$ cat src/rtl/demux_frame.sv
// demux_frame: registered 1:N_CH demultiplexer that packs DATA_W-bit beats into one frame
// of N_CH lanes and holds the frame until the consumer takes it.
//
// Ports:
//   clk, rst              single rising-edge clock, synchronous active-high reset
//   inValid/inReady       input beat handshake (inReady is combinational)
//   inData                input beat
//   inSel                 destination lane in addressed mode
//   inMode                0 = addressed, 1 = sequential (latched on the first beat of a frame)
//   outValid/outReady     frame handshake
//   outData               packed frame, lane 0 in the MSBs
//   outLaneMask           bit i set when lane i was written in this frame
//   errSel                one-cycle pulse when an addressed beat named a lane >= N_CH
//
// Optional: define DEMUX_FRAME_TIMEOUT_EN to flush a partial frame after TIMEOUT_CYC idle
// cycles. Without it partial frames wait indefinitely.
module demux_frame #(
    parameter int unsigned DATA_W      = 4,
    parameter int unsigned N_CH        = 8,
    parameter int unsigned SEL_W       = $clog2(N_CH),
    parameter int unsigned TIMEOUT_CYC = 64
) (
    input  logic                   clk,
    input  logic                   rst,
    input  logic                   inValid,
    output logic                   inReady,
    input  logic [DATA_W-1:0]      inData,
    input  logic [SEL_W-1:0]       inSel,
    input  logic                   inMode,
    output logic                   outValid,
    input  logic                   outReady,
    output logic [N_CH*DATA_W-1:0] outData,
    output logic [N_CH-1:0]        outLaneMask,
    output logic                   errSel
);

    typedef enum logic [0:0] {StFill, StHold} state_e;

    state_e                  state_q, state_d;
    logic [N_CH*DATA_W-1:0]  data_q, data_d;
    logic [N_CH-1:0]         mask_q, mask_d;
    logic [SEL_W-1:0]        ptr_q, ptr_d;
    logic                    mode_q, mode_d;

    logic                    accept;
    logic                    release_frm;
    logic                    empty;
    logic                    mode_eff;
    logic [SEL_W-1:0]        lane;
    logic                    lane_ok;
    logic                    complete;
    logic                    timeout_fire;

    assign inReady     = !rst && ((state_q == StFill) || ((state_q == StHold) && outReady));
    assign outValid    = (state_q == StHold);
    assign outData     = data_q;
    assign outLaneMask = mask_q;

    assign accept      = inValid && inReady;
    assign release_frm = outValid && outReady;
    // A beat arriving together with a release starts a fresh frame, so it may relatch the mode.
    assign empty       = release_frm || (mask_q == '0);
    assign mode_eff    = empty ? inMode : mode_q;
    assign lane        = mode_eff ? ptr_q : inSel;
    assign lane_ok     = 32'(lane) < N_CH;

`ifdef DEMUX_FRAME_TIMEOUT_EN
    localparam int unsigned CntW = $clog2(TIMEOUT_CYC + 1);

    logic [CntW-1:0] idle_cnt_q;

    assign timeout_fire = (state_q == StFill) && (mask_q != '0) && !accept &&
                          (idle_cnt_q == CntW'(TIMEOUT_CYC - 1));

    always_ff @(posedge clk) begin
        if (rst) begin
            idle_cnt_q <= '0;
        end else if ((state_q != StFill) || (mask_q == '0) || accept || timeout_fire) begin
            idle_cnt_q <= '0;
        end else begin
            idle_cnt_q <= idle_cnt_q + 1'b1;
        end
    end
`else
    logic unused_timeout;

    assign timeout_fire   = 1'b0;
    assign unused_timeout = ^TIMEOUT_CYC;
`endif

    always_comb begin
        data_d   = release_frm ? '0 : data_q;
        mask_d   = release_frm ? '0 : mask_q;
        ptr_d    = ptr_q;
        mode_d   = mode_q;
        state_d  = release_frm ? StFill : state_q;
        complete = 1'b0;
        if (accept) begin
            if (empty) begin
                mode_d = inMode;
            end
            if (lane_ok) begin
                data_d[(N_CH - 1 - 32'(lane)) * DATA_W +: DATA_W] = inData;
                mask_d[lane] = 1'b1;
                complete     = mode_eff ? (32'(lane) == N_CH - 1) : (&mask_d);
            end
            if (mode_eff) begin
                ptr_d = complete ? '0 : ptr_q + 1'b1;
            end
            if (complete) begin
                state_d = StHold;
            end
        end
        if (timeout_fire) begin
            state_d = StHold;
            ptr_d   = '0;
        end
    end

    always_ff @(posedge clk) begin
        if (rst) begin
            state_q <= StFill;
            data_q  <= '0;
            mask_q  <= '0;
            ptr_q   <= '0;
            mode_q  <= 1'b0;
            errSel  <= 1'b0;
        end else begin
            state_q <= state_d;
            data_q  <= data_d;
            mask_q  <= mask_d;
            ptr_q   <= ptr_d;
            mode_q  <= mode_d;
            errSel  <= accept && !lane_ok;
        end
    end

endmodule
$ cat config.mk
export PLATFORM = ihp-sg13g2
export DESIGN_NAME = demux_frame
export DESIGN_NICKNAME = d
export VERILOG_FILES = /design/src/rtl/demux_frame.sv
export SDC_FILE = /design/constraint.sdc
export NUM_CORES = 1
export LEC_CHECK = 0
export BUFFER_PORTS_ARGS = -buffer_cell sg13g2_buf_2
export CORE_MARGIN = 25
export CORE_UTILIZATION = 43
export CTS_CLUSTER_SIZE = 4
export DETAILED_ROUTE_END_ITERATION = 10
export GPL_TIMING_DRIVEN = 0
export PLACE_DENSITY = 0.65
export SETUP_SLACK_MARGIN = 0.2
export SYNTH_ARGS = -nofsm -noshare
export SYNTH_HDL_FRONTEND = slang
export SYNTH_SLANG_ARGS = --single-unit
$ cat constraint.sdc
create_clock -name clk -period 4.6 [get_ports clk]
set_clock_uncertainty 0.05 [all_clocks]
set_input_delay 0.46 -clock clk [delete_from_list [all_inputs] [get_ports clk]]
set_output_delay 0.46 -clock clk [all_outputs]
set_load 0.03 [all_outputs]
==> results of run 1 <==
## metrics by stage
| step | util | power (uW) | setup WS [ns] | instances | area, um2 |
|---|---|---|---|---|---|
| global placement | 0.531 | 631 | 2.67 | 373 | 5310 |
| floorplan | - | 607 | 2.96 | 320 | 4830 |
| detailed placement | 0.544 | 635 | 2.52 | 391 | 5440 |
| finish | 0.558 | 790 | 2.56 | 403 | 5580 |
| global route | 0.558 | 817 | 2.42 | 403 | 5580 |
| CTS | 0.558 | 794 | 2.57 | 403 | 5580 |
## worst min path at each step
stage | endpoint | slack, ns | depth (start not counted)
final | outData[10] | 0.26 | 2
after global routing | outData[25] | 0.28 | 2
after detailed placement | outData[13] | 0.25 | 2
after CTS | outData[11] | 0.26 | 2
after global placement | outData[24] | 0.24 | 2
after floorplan | mode_q | 0.26 | 2
## registers in the layout, summed over array words and instances (netlist names)
register / count
mode_q: 1
outValid: 1
outData: 32
ptr_q: 3
outLaneMask: 8
## cell families after synthesis
logic type / count (synthesis)
compound gates: 54
xor+xnor: 5
buf+inv: 24
flops: 45
mux: 14
other cells: 2
simple gates: 132
## layout by cell type (no fill, tap or decap)
master / count
xor2_1: 2
and2_1: 4
nand3b_1: 21
nor4_2: 2
nor3_1: 2
nand4_1: 13
tielo: 1
buf_4: 12
mux2_1: 13
a21o_1: 3
buf_2: 57
dfrbpq_1: 45
nand2b_1: 3
tiehi: 45
xnor2_1: 3
inv_1: 9
and3_1: 3
nor2_1: 15
o21ai_1: 4
mux2_2: 1
nor3_2: 1
nand3_1: 29
a21oi_2: 1
a21oi_1: 43
a22oi_1: 3
nand2_1: 32
buf_1: 29
nor2b_1: 6
or2_1: 1
## layer usage
| metal | vias to the layer above | GRT usage | part of all wire |
|---|---|---|---|
| Metal5 | - | 0 | 0 |
| Metal4 | 0 | 0 | 0.014 |
| Metal3 | 41 | 0.105 | 0.46 |
| Metal2 | 1063 | 0.153 | 0.53 |
| Metal1 | 1219 | - | - |
## power breakdown
group          switching, uW  internal (uW)
registers               4.75            538
logic                   51.4           34.8
clock network           86.5           73.9
## layout make-up
class	instances	area, um2
Buffer	18	160
Clock buffer	9	131
Clock inverter	3	16.3
Fill cell	597	4420
Inverter	6	32.7
Multi-Input combinational cell	205	2100
Sequential cell	45	2200
Tie cell	46	334
Timing Repair Buffer	71	611
## critical path, cell delays in order, from the launching register on
cell and delay (ns):
dfrbpq_1 0.21, buf_1 0.18, nor4_2 0.08, a22oi_1 0.08, buf_4 0.14, mux2_1 0.20, buf_4 0.10, buf_1 0.15
mux2_1 0.27, nand3_1 0.27, nand3_1 0.10, a21oi_1 0.08
==> metrics, run 1 <==
WL final=10,800 um; CTS tree=built; TAP cells=0; maxcap violations=0; final worst path period need=2.04 ns; pins over their fanout limit=0; Critical Path Start Type=flip-flop; final net count=between 400 and 500; register bit total from synthesis=45; Synth area leaders=dfrbpq_1, a21oi_1, nand3b_1; WL Metal4=approximately 150 um; ys flop type=dfrbpq_1; setup slack, reg-to-reg=between 2 and 3 ns; worst-path fanout max=8; post-synthesis cell area=about 4500 um2; WL/cell=around 27 um; Clock Sink Count=45; hold crit path type=reg -> reg; PD cells=141 nW/um2; Fin Hold WS=0.256 ns; Die Ht=152 um; Compound-Gate Fraction of Synth Area=0.114; Final ANT Viol Nets=0; most frequent cell after synthesis=dfrbpq_1; largest family of logic cells by synthesized area=simple AND/OR/NAND/NOR gates; Synth warnings=1; Tcrit/Tclk final=0.443; xor/xnor cell area share of the yosys netlist=0.0161; r2r startpoint=outLaneMask[1]; Final Slew Violations=0; simple-gate share of the synthesized area=0.279; Worst Path Arrival=between 2 and 2.5 ns; # setup viols final=0; Worst Tran Pin Value=between 0.2 and 0.3 ns; ant diodes=0; RSZ-0062 raised after global routing=false; Worst-path clk slew=0.04 ns; fmax=about 0.49 GHz; Post-CTS Repair Setup Buffers=0; global route overflow=0; Vias/cell=5.76; WP data required=around 4.7 ns; Setup crit end kind=flip-flop; Rel. slew slack=0.898; # IOs=55; CTS buffer count=9; All-Layer GR Usage=0.0631; share of layout cells above drive strength 1=0.184; Avg Cell Area, Syn=16.3 um2; Syn-to-layout area delta=23.9%; WL Metal2=5710 um; r2r worst-path depth=11; commonest cells in the netlist=dfrbpq_1, a21oi_1, nand2_1, nand3_1, nand3b_1; static leakage=0.292 uW; critical path type=reg -> reg; hold buffers post-CTS=0; Yosys top cell by area=dfrbpq_1; DR WL Metal3=4910 um; mux contribution to synthesized area=0.0568; Critical Path End=outData[8]; first-pass GRT wire length=16,600 um; Die ar.=23,200 um2; CTS root buffer=buf_4; outcome=completed; CP startpoint=outLaneMask[1]; Post-DP HPWL=8670 um; IO Port Bufs=53; top cell type's share of synthesized area=0.489; CTS Buffer Depth=2; via count=2,323; largest net degree at the start of global routing=9; CTS resizes=0; endpoint of the worst register-to-register path=outData[8]; Die W=152 um; drc violations=0; Max VDD drop=roughly 1.1 mV; Worst Hold Launch=outData[10]; initial antenna violation count=0; area of the core=10,000 um2; Clock Latency Late Sink=0.23 ns; sequential area share after synthesis=0.489; TritonRoute pass-1 iters=4; CTS HTree Levels=3; Yosys cell types=29; Final Hold Fails=0; number of DRC markers in iteration 0=around 100; number of global-route vias before repair=between 2,000 and 2,500; final setup TNS=0 ns; starting density of the core=0.451; Site Rows=26; Post-Syn Instances=276; RePlAce Congestion=0.481
Note: power is estimated with default switching activity, not from simulation.
==> run 2: changes to the inputs <==
Settings changed: PLACE_DENSITY 0.65 to 0.67.
Clock period 4.6 ns to 1.7 ns, I/O delays scaled along.
==> metrics, run 2 (synthesis gave the netlist of run 1 again) <==
outcome=completed (unchanged); RSZ-0062 raised after global routing=true (was false); PD cells=361 nW/um2 (was 141 nW/um2); commonest non-fill, non-tap cell in the layout=buf_2 (unchanged); total power=2260 uW (was 790 uW); Die W=152 um (unchanged); All-Layer GR Usage=0.0671 (was 0.0631); Syn-to-layout area delta=38.8% (was 23.9%); number of global-route vias before repair=2,533 (was 2,462); Final Hold Fails=0 (unchanged); final worst path period need=1.62 ns (was 2.04 ns); area of the core=10,000 um2 (unchanged); max reg flops=32 (unchanged); largest net degree at the start of global routing=9 (unchanged); dpl cells=391 (unchanged); Final Slew Violations=0 (unchanged); share of layout cells above drive strength 1=0.305 (was 0.184); # IOs=55 (unchanged); Post-DP HPWL=8640 um (was 8670 um); WP data required=1.76 ns (was 4.65 ns); cell area after placement=5460 um2 (was 5440 um2); via count=2,449 (was 2,323); Clock Latency Late Sink=0.24 ns (was 0.23 ns); fill count=544 (was 597); Die Ht=152 um (unchanged); number of DRC markers in iteration 0=139 (was 99); WL Metal4=354 um (was 151 um); drc violations=0 (unchanged); WL final=11,500 um (was 10,800 um); Worst Tran Pin Value=0.231 ns (was 0.256 ns); CTS buffer count=9 (unchanged); Die ar.=23,200 um2 (unchanged); worst-path fanout max=4 (was 8); Max VDD drop=4.23 mV (was 1.06 mV); fin area=6260 um2 (was 5580 um2); Site Rows=26 (unchanged); ant diodes=0 (unchanged); CTS root buffer=buf_4 (unchanged); critical path type=reg -> reg (unchanged); Rel. slew slack=0.908 (was 0.898); final net count=446 (was 414); DR WL Metal3=5040 um (was 4910 um); Worst Path Arrival=1.67 ns (was 2.09 ns); CTS HTree Levels=3 (unchanged); Tcrit/Tclk final=0.950 (was 0.443); first-pass GRT wire length=17,500 um (was 16,600 um); TritonRoute pass-1 iters=4 (unchanged); Clock Sink Count=45 (unchanged); global route overflow=0 (unchanged); fmax=0.619 GHz (was 0.491 GHz); Final ANT Viol Nets=0 (unchanged); initial antenna violation count=0 (unchanged); hold buffers post-CTS=0 (unchanged); TAP cells=0 (unchanged); CTS Buffer Depth=2 (unchanged); Setup crit end kind=flip-flop (unchanged); WL Metal2=6100 um (was 5710 um); Worst-path clk slew=0.05 ns (was 0.04 ns); hold crit path type=in -> reg (was reg -> reg); # setup viols final=0 (unchanged); Vias/cell=5.58 (was 5.76); starting density of the core=0.451 (unchanged); IO Port Bufs=53 (unchanged); commonest non-fill, non-tap cells in the layout=buf_2, tiehi, buf_1 (was buf_2, dfrbpq_1, tiehi); pins over their fanout limit=0 (unchanged); Non-Filler Instances=439 (was 403); RePlAce Congestion=0.485 (was 0.481); CTS tree=built (unchanged); maxcap violations=0 (unchanged); static leakage=0.268 uW (was 0.292 uW); Critical Path Start Type=flip-flop (unchanged); Fin Hold WS=0.128 ns (was 0.256 ns); WL/cell=26.2 um (was 26.7 um)
run 2: changes by cell type in the layout (fill, tap and decap cells not counted), moves of 13 or more:
cell	before	now
a21oi_1	43	28
a21oi_2	1	16
buf_1	29	42
buf_8	0	13
run 2: critical path, cell delays in order, from the launching register on:
cell,delay (ns)
dfrbpq_2,0.21
buf_8,0.08
nor4_2,0.03
a22oi_1,0.09
buf_4,0.12
mux2_2,0.20
buf_8,0.09
buf_1,0.08
mux2_2,0.17
buf_2,0.09
and3_2,0.17
nand2_2,0.06
a21oi_2,0.07
run 2: path summary, 6_finish.rpt:
path                                      from          end  slack, ns  cells past startpoint
worst max-delay path            outLaneMask[1]  outData[26]       0.08                     12
worst min-delay path                 inData[1]  outData[25]       0.13                      3
worst max register to register  outLaneMask[1]  outData[26]       0.08                     12
worst min register to register     outData[29]  outData[29]       0.26                      2
run 2: final cells by class:
type | instances | area (um2) | area share
inverter | 6 | 32.7 | 0.00522
clock buffer | 13 | 160 | 0.0255
buffer | 18 | 194 | 0.0310
tie | 46 | 334 | 0.0533
clock inverter | 3 | 16.3 | 0.00261
timing repair buffer | 103 | 1090 | 0.174
sequential | 45 | 2220 | 0.355
multi-input combinational | 205 | 2220 | 0.354
run 2: stage by stage:
step	setup slack (ns)	util	setup TNS, ns
after floorplan	0.205	-	0
after global placement	0.0261	0.533	0
after detailed placement	-0.269	0.546	-5.10
after CTS	0.120	0.607	0
after global routing	0.00327	0.626	0
final	0.0842	0.626	0
run 2: timing repair:
| action | 4_1_cts | 5_1_grt |
|---|---|---|
| cloned | 0 | 0 |
| pin swaps | 32 | 33 |
| setup endpoints to repair | 44 | 43 |
| setup buffers | 25 | 7 |
| resized for setup | 36 | 30 |
run 2: where the power goes:
group	switching, uW	internal (uW)	total (uW)
clock	246	226	473
sequential	12.7	1460	1470
combinational	161	158	319
total	420	1840	2260
run 2: layer usage:
layer,GRT usage,share of wire
Metal5,0,0.00052
Metal4,0,0.031
Metal3,0.103,0.44
Metal2,0.174,0.53
==> run 3: changes to the inputs <==
Settings changed: CORE_MARGIN 25 to 30, SLEW_MARGIN from default to 20.
==> metrics, run 3 (synthesis gave the netlist of run 1 again) <==
Final Hold Fails=0 (unchanged); IO Port Bufs=53 (unchanged); Vias/cell=5.73 (was 5.58); DR WL Metal3=5040 um (about the same); Clock Latency Late Sink=0.23 ns (was 0.24 ns); hold crit path type=in -> reg (unchanged); pins over their fanout limit=0 (unchanged); Syn-to-layout area delta=39.9% (was 38.8%); WP buf/inv=5 (unchanged); Die W=162 um (was 152 um); fin area=6310 um2 (was 6260 um2); final net count=446 (unchanged); Max stage delay on crit path=0.20 ns (was 0.21 ns); WP data required=1.75 ns (was 1.76 ns); final core utilization=0.607 (was 0.626); number of DRC markers in iteration 0=147 (was 139); largest net degree at the start of global routing=9 (unchanged); Rel. slew slack=0.906 (was 0.908); r2r startpoint=outLaneMask[1] (unchanged); Worst-path clk slew=0.05 ns (about the same); CTS Buffer Depth=2 (unchanged); hold buffers post-CTS=0 (unchanged); PD cells=360 nW/um2 (was 361 nW/um2); Critical Path Start Type=flip-flop (unchanged); drc violations=0 (unchanged); Final Slew Violations=0 (unchanged); final worst path period need=1.60 ns (was 1.62 ns); share of layout cells above drive strength 1=0.305 (unchanged); Die Ht=162 um (was 152 um); Tcrit/Tclk final=0.941 (was 0.950); clock power share=0.210 (was 0.209); fill count=569 (was 544); CP delay by family, top=buffers and inverters (unchanged); Die ar.=26,400 um2 (was 23,200 um2); RSZ-0062 raised after global routing=true (unchanged); Setup crit end kind=flip-flop (unchanged); maxcap violations=0 (unchanged); commonest non-fill, non-tap cells in the layout=buf_2, tiehi, buf_1 (unchanged); starting density of the core=0.434 (was 0.451); worst-path fanout max=6 (was 4); Max VDD drop=4.17 mV (was 4.23 mV); WL final=11,600 um (was 11,500 um); Switching Share=0.186 (about the same); fmax=0.625 GHz (was 0.619 GHz); TAP cells=0 (unchanged); WL Metal2=5990 um (was 6100 um); via count=2,517 (was 2,449); Post-DP HPWL=8770 um (was 8640 um); # IOs=55 (unchanged); logic gate share of total power=0.144 (was 0.141); CP Cell Sequence=buf_8 -> nor4_2 -> a22oi_1 -> buf_4 -> mux2_2 -> buf_8 -> buf_16 -> mux2_2 -> nand3_1 -> buf_4 -> nand3_1 -> a21oi_1 (was buf_8 -> nor4_2 -> a22oi_1 -> buf_4 -> mux2_2 -> buf_8 -> buf_1 -> mux2_2 -> buf_2 -> and3_2 -> nand2_2 -> a21oi_2); first-pass GRT wire length=17,600 um (was 17,500 um); All-Layer GR Usage=0.0593 (was 0.0671); critical path type=reg -> reg (unchanged); cell area after placement=5460 um2 (unchanged); static leakage=0.289 uW (was 0.268 uW); # setup viols final=0 (unchanged); CTS tree=built (unchanged); CTS HTree Levels=3 (unchanged); WL Metal4=588 um (was 354 um); Clock Sink Count=45 (unchanged); number of global-route vias before repair=2,584 (was 2,533); TritonRoute pass-1 iters=4 (unchanged); highest-delay cell along the critical path=dfrbpq_2 (unchanged); Seq. cell area=2220 um2 (unchanged); CTS buffer count=9 (unchanged); Psw=423 uW (was 420 uW); Worst Tran Pin Value=0.237 ns (was 0.231 ns); sequential share of power=0.647 (was 0.650); Final WS setup=0.100 ns (was 0.0842 ns); Final ANT Viol Nets=0 (unchanged); Worst Path Arrival=1.65 ns (was 1.67 ns); WL/cell=26.5 um (was 26.2 um); ant diodes=0 (unchanged); area of the core=10,400 um2 (was 10,000 um2); final setup TNS=0 ns (unchanged); outcome=completed (unchanged); Site Rows=27 (was 26); pre-CTS setup slack=-0.301 ns (was -0.269 ns); global route overflow=0 (unchanged); CP startpoint=outLaneMask[1] (unchanged); Worst Hold Launch=inData[3] (was inData[1]); Int Pwr=1850 uW (was 1840 uW); total power=2270 uW (was 2260 uW); CTS root buffer=buf_4 (unchanged); RePlAce Congestion=0.527 (was 0.485); max reg flops=32 (unchanged); commonest non-fill, non-tap cell in the layout=buf_2 (unchanged); initial antenna violation count=0 (unchanged); footprint of the multi-input gates=2210 um2 (was 2220 um2)
run 3: worst min-delay path: stages:
cell,delay [ns]
buf_2,0.11
nand2_2,0.05
a21oi_2,0.05
run 3: repair_timing:
item,CTS,global route
setup buffers,24,8
endpoints found under the setup margin,45,42
resized for setup,50,20
pin swaps,44,18
run 3: layout make-up:
type | count | area share
plain buffers | 18 | 0.0331
clock buffers | 13 | 0.0253
clock inverters | 3 | 0.00259
inverters | 6 | 0.00518
multi-input cells | 205 | 0.351
flip-flops and latches | 45 | 0.352
tie cells | 46 | 0.0529
repair buffers | 103 | 0.178
run 3: path summary, 6_finish.rpt:
path	depth (start not counted)	slack, ns	endpoint
min	3	0.13	outData[19]
max	12	0.1	outData[8]
max reg2reg	12	0.1	outData[8]
min reg2reg	2	0.26	outData[0]
run 3: power by group through the flow:
stage	Sequential [uW]	Combinational [uW]	Clock, uW
3_3_place_gp	1490	223	0
5_1_grt	1470	350	529
6_report	1470	326	477
3_5_place_dp	1490	235	0
2_1_floorplan	1500	146	0
4_1_cts	1470	303	490
run 3: per-layer routing:
layer,part of all wire,GRT usage,vias up
Metal3,0.43,0.0908,88
Metal1,-,-,1284
Metal4,0.051,0.00223,0
Metal5,0,0,-
Metal2,0.52,0.151,1145
run 3: stage by stage:
step                hold slack [ns]  cells
finish                        0.134    439
global route                  0.120    439
CTS                           0.131    431
detailed placement            0.251    391
global placement              0.243    373
floorplan                     0.226    320
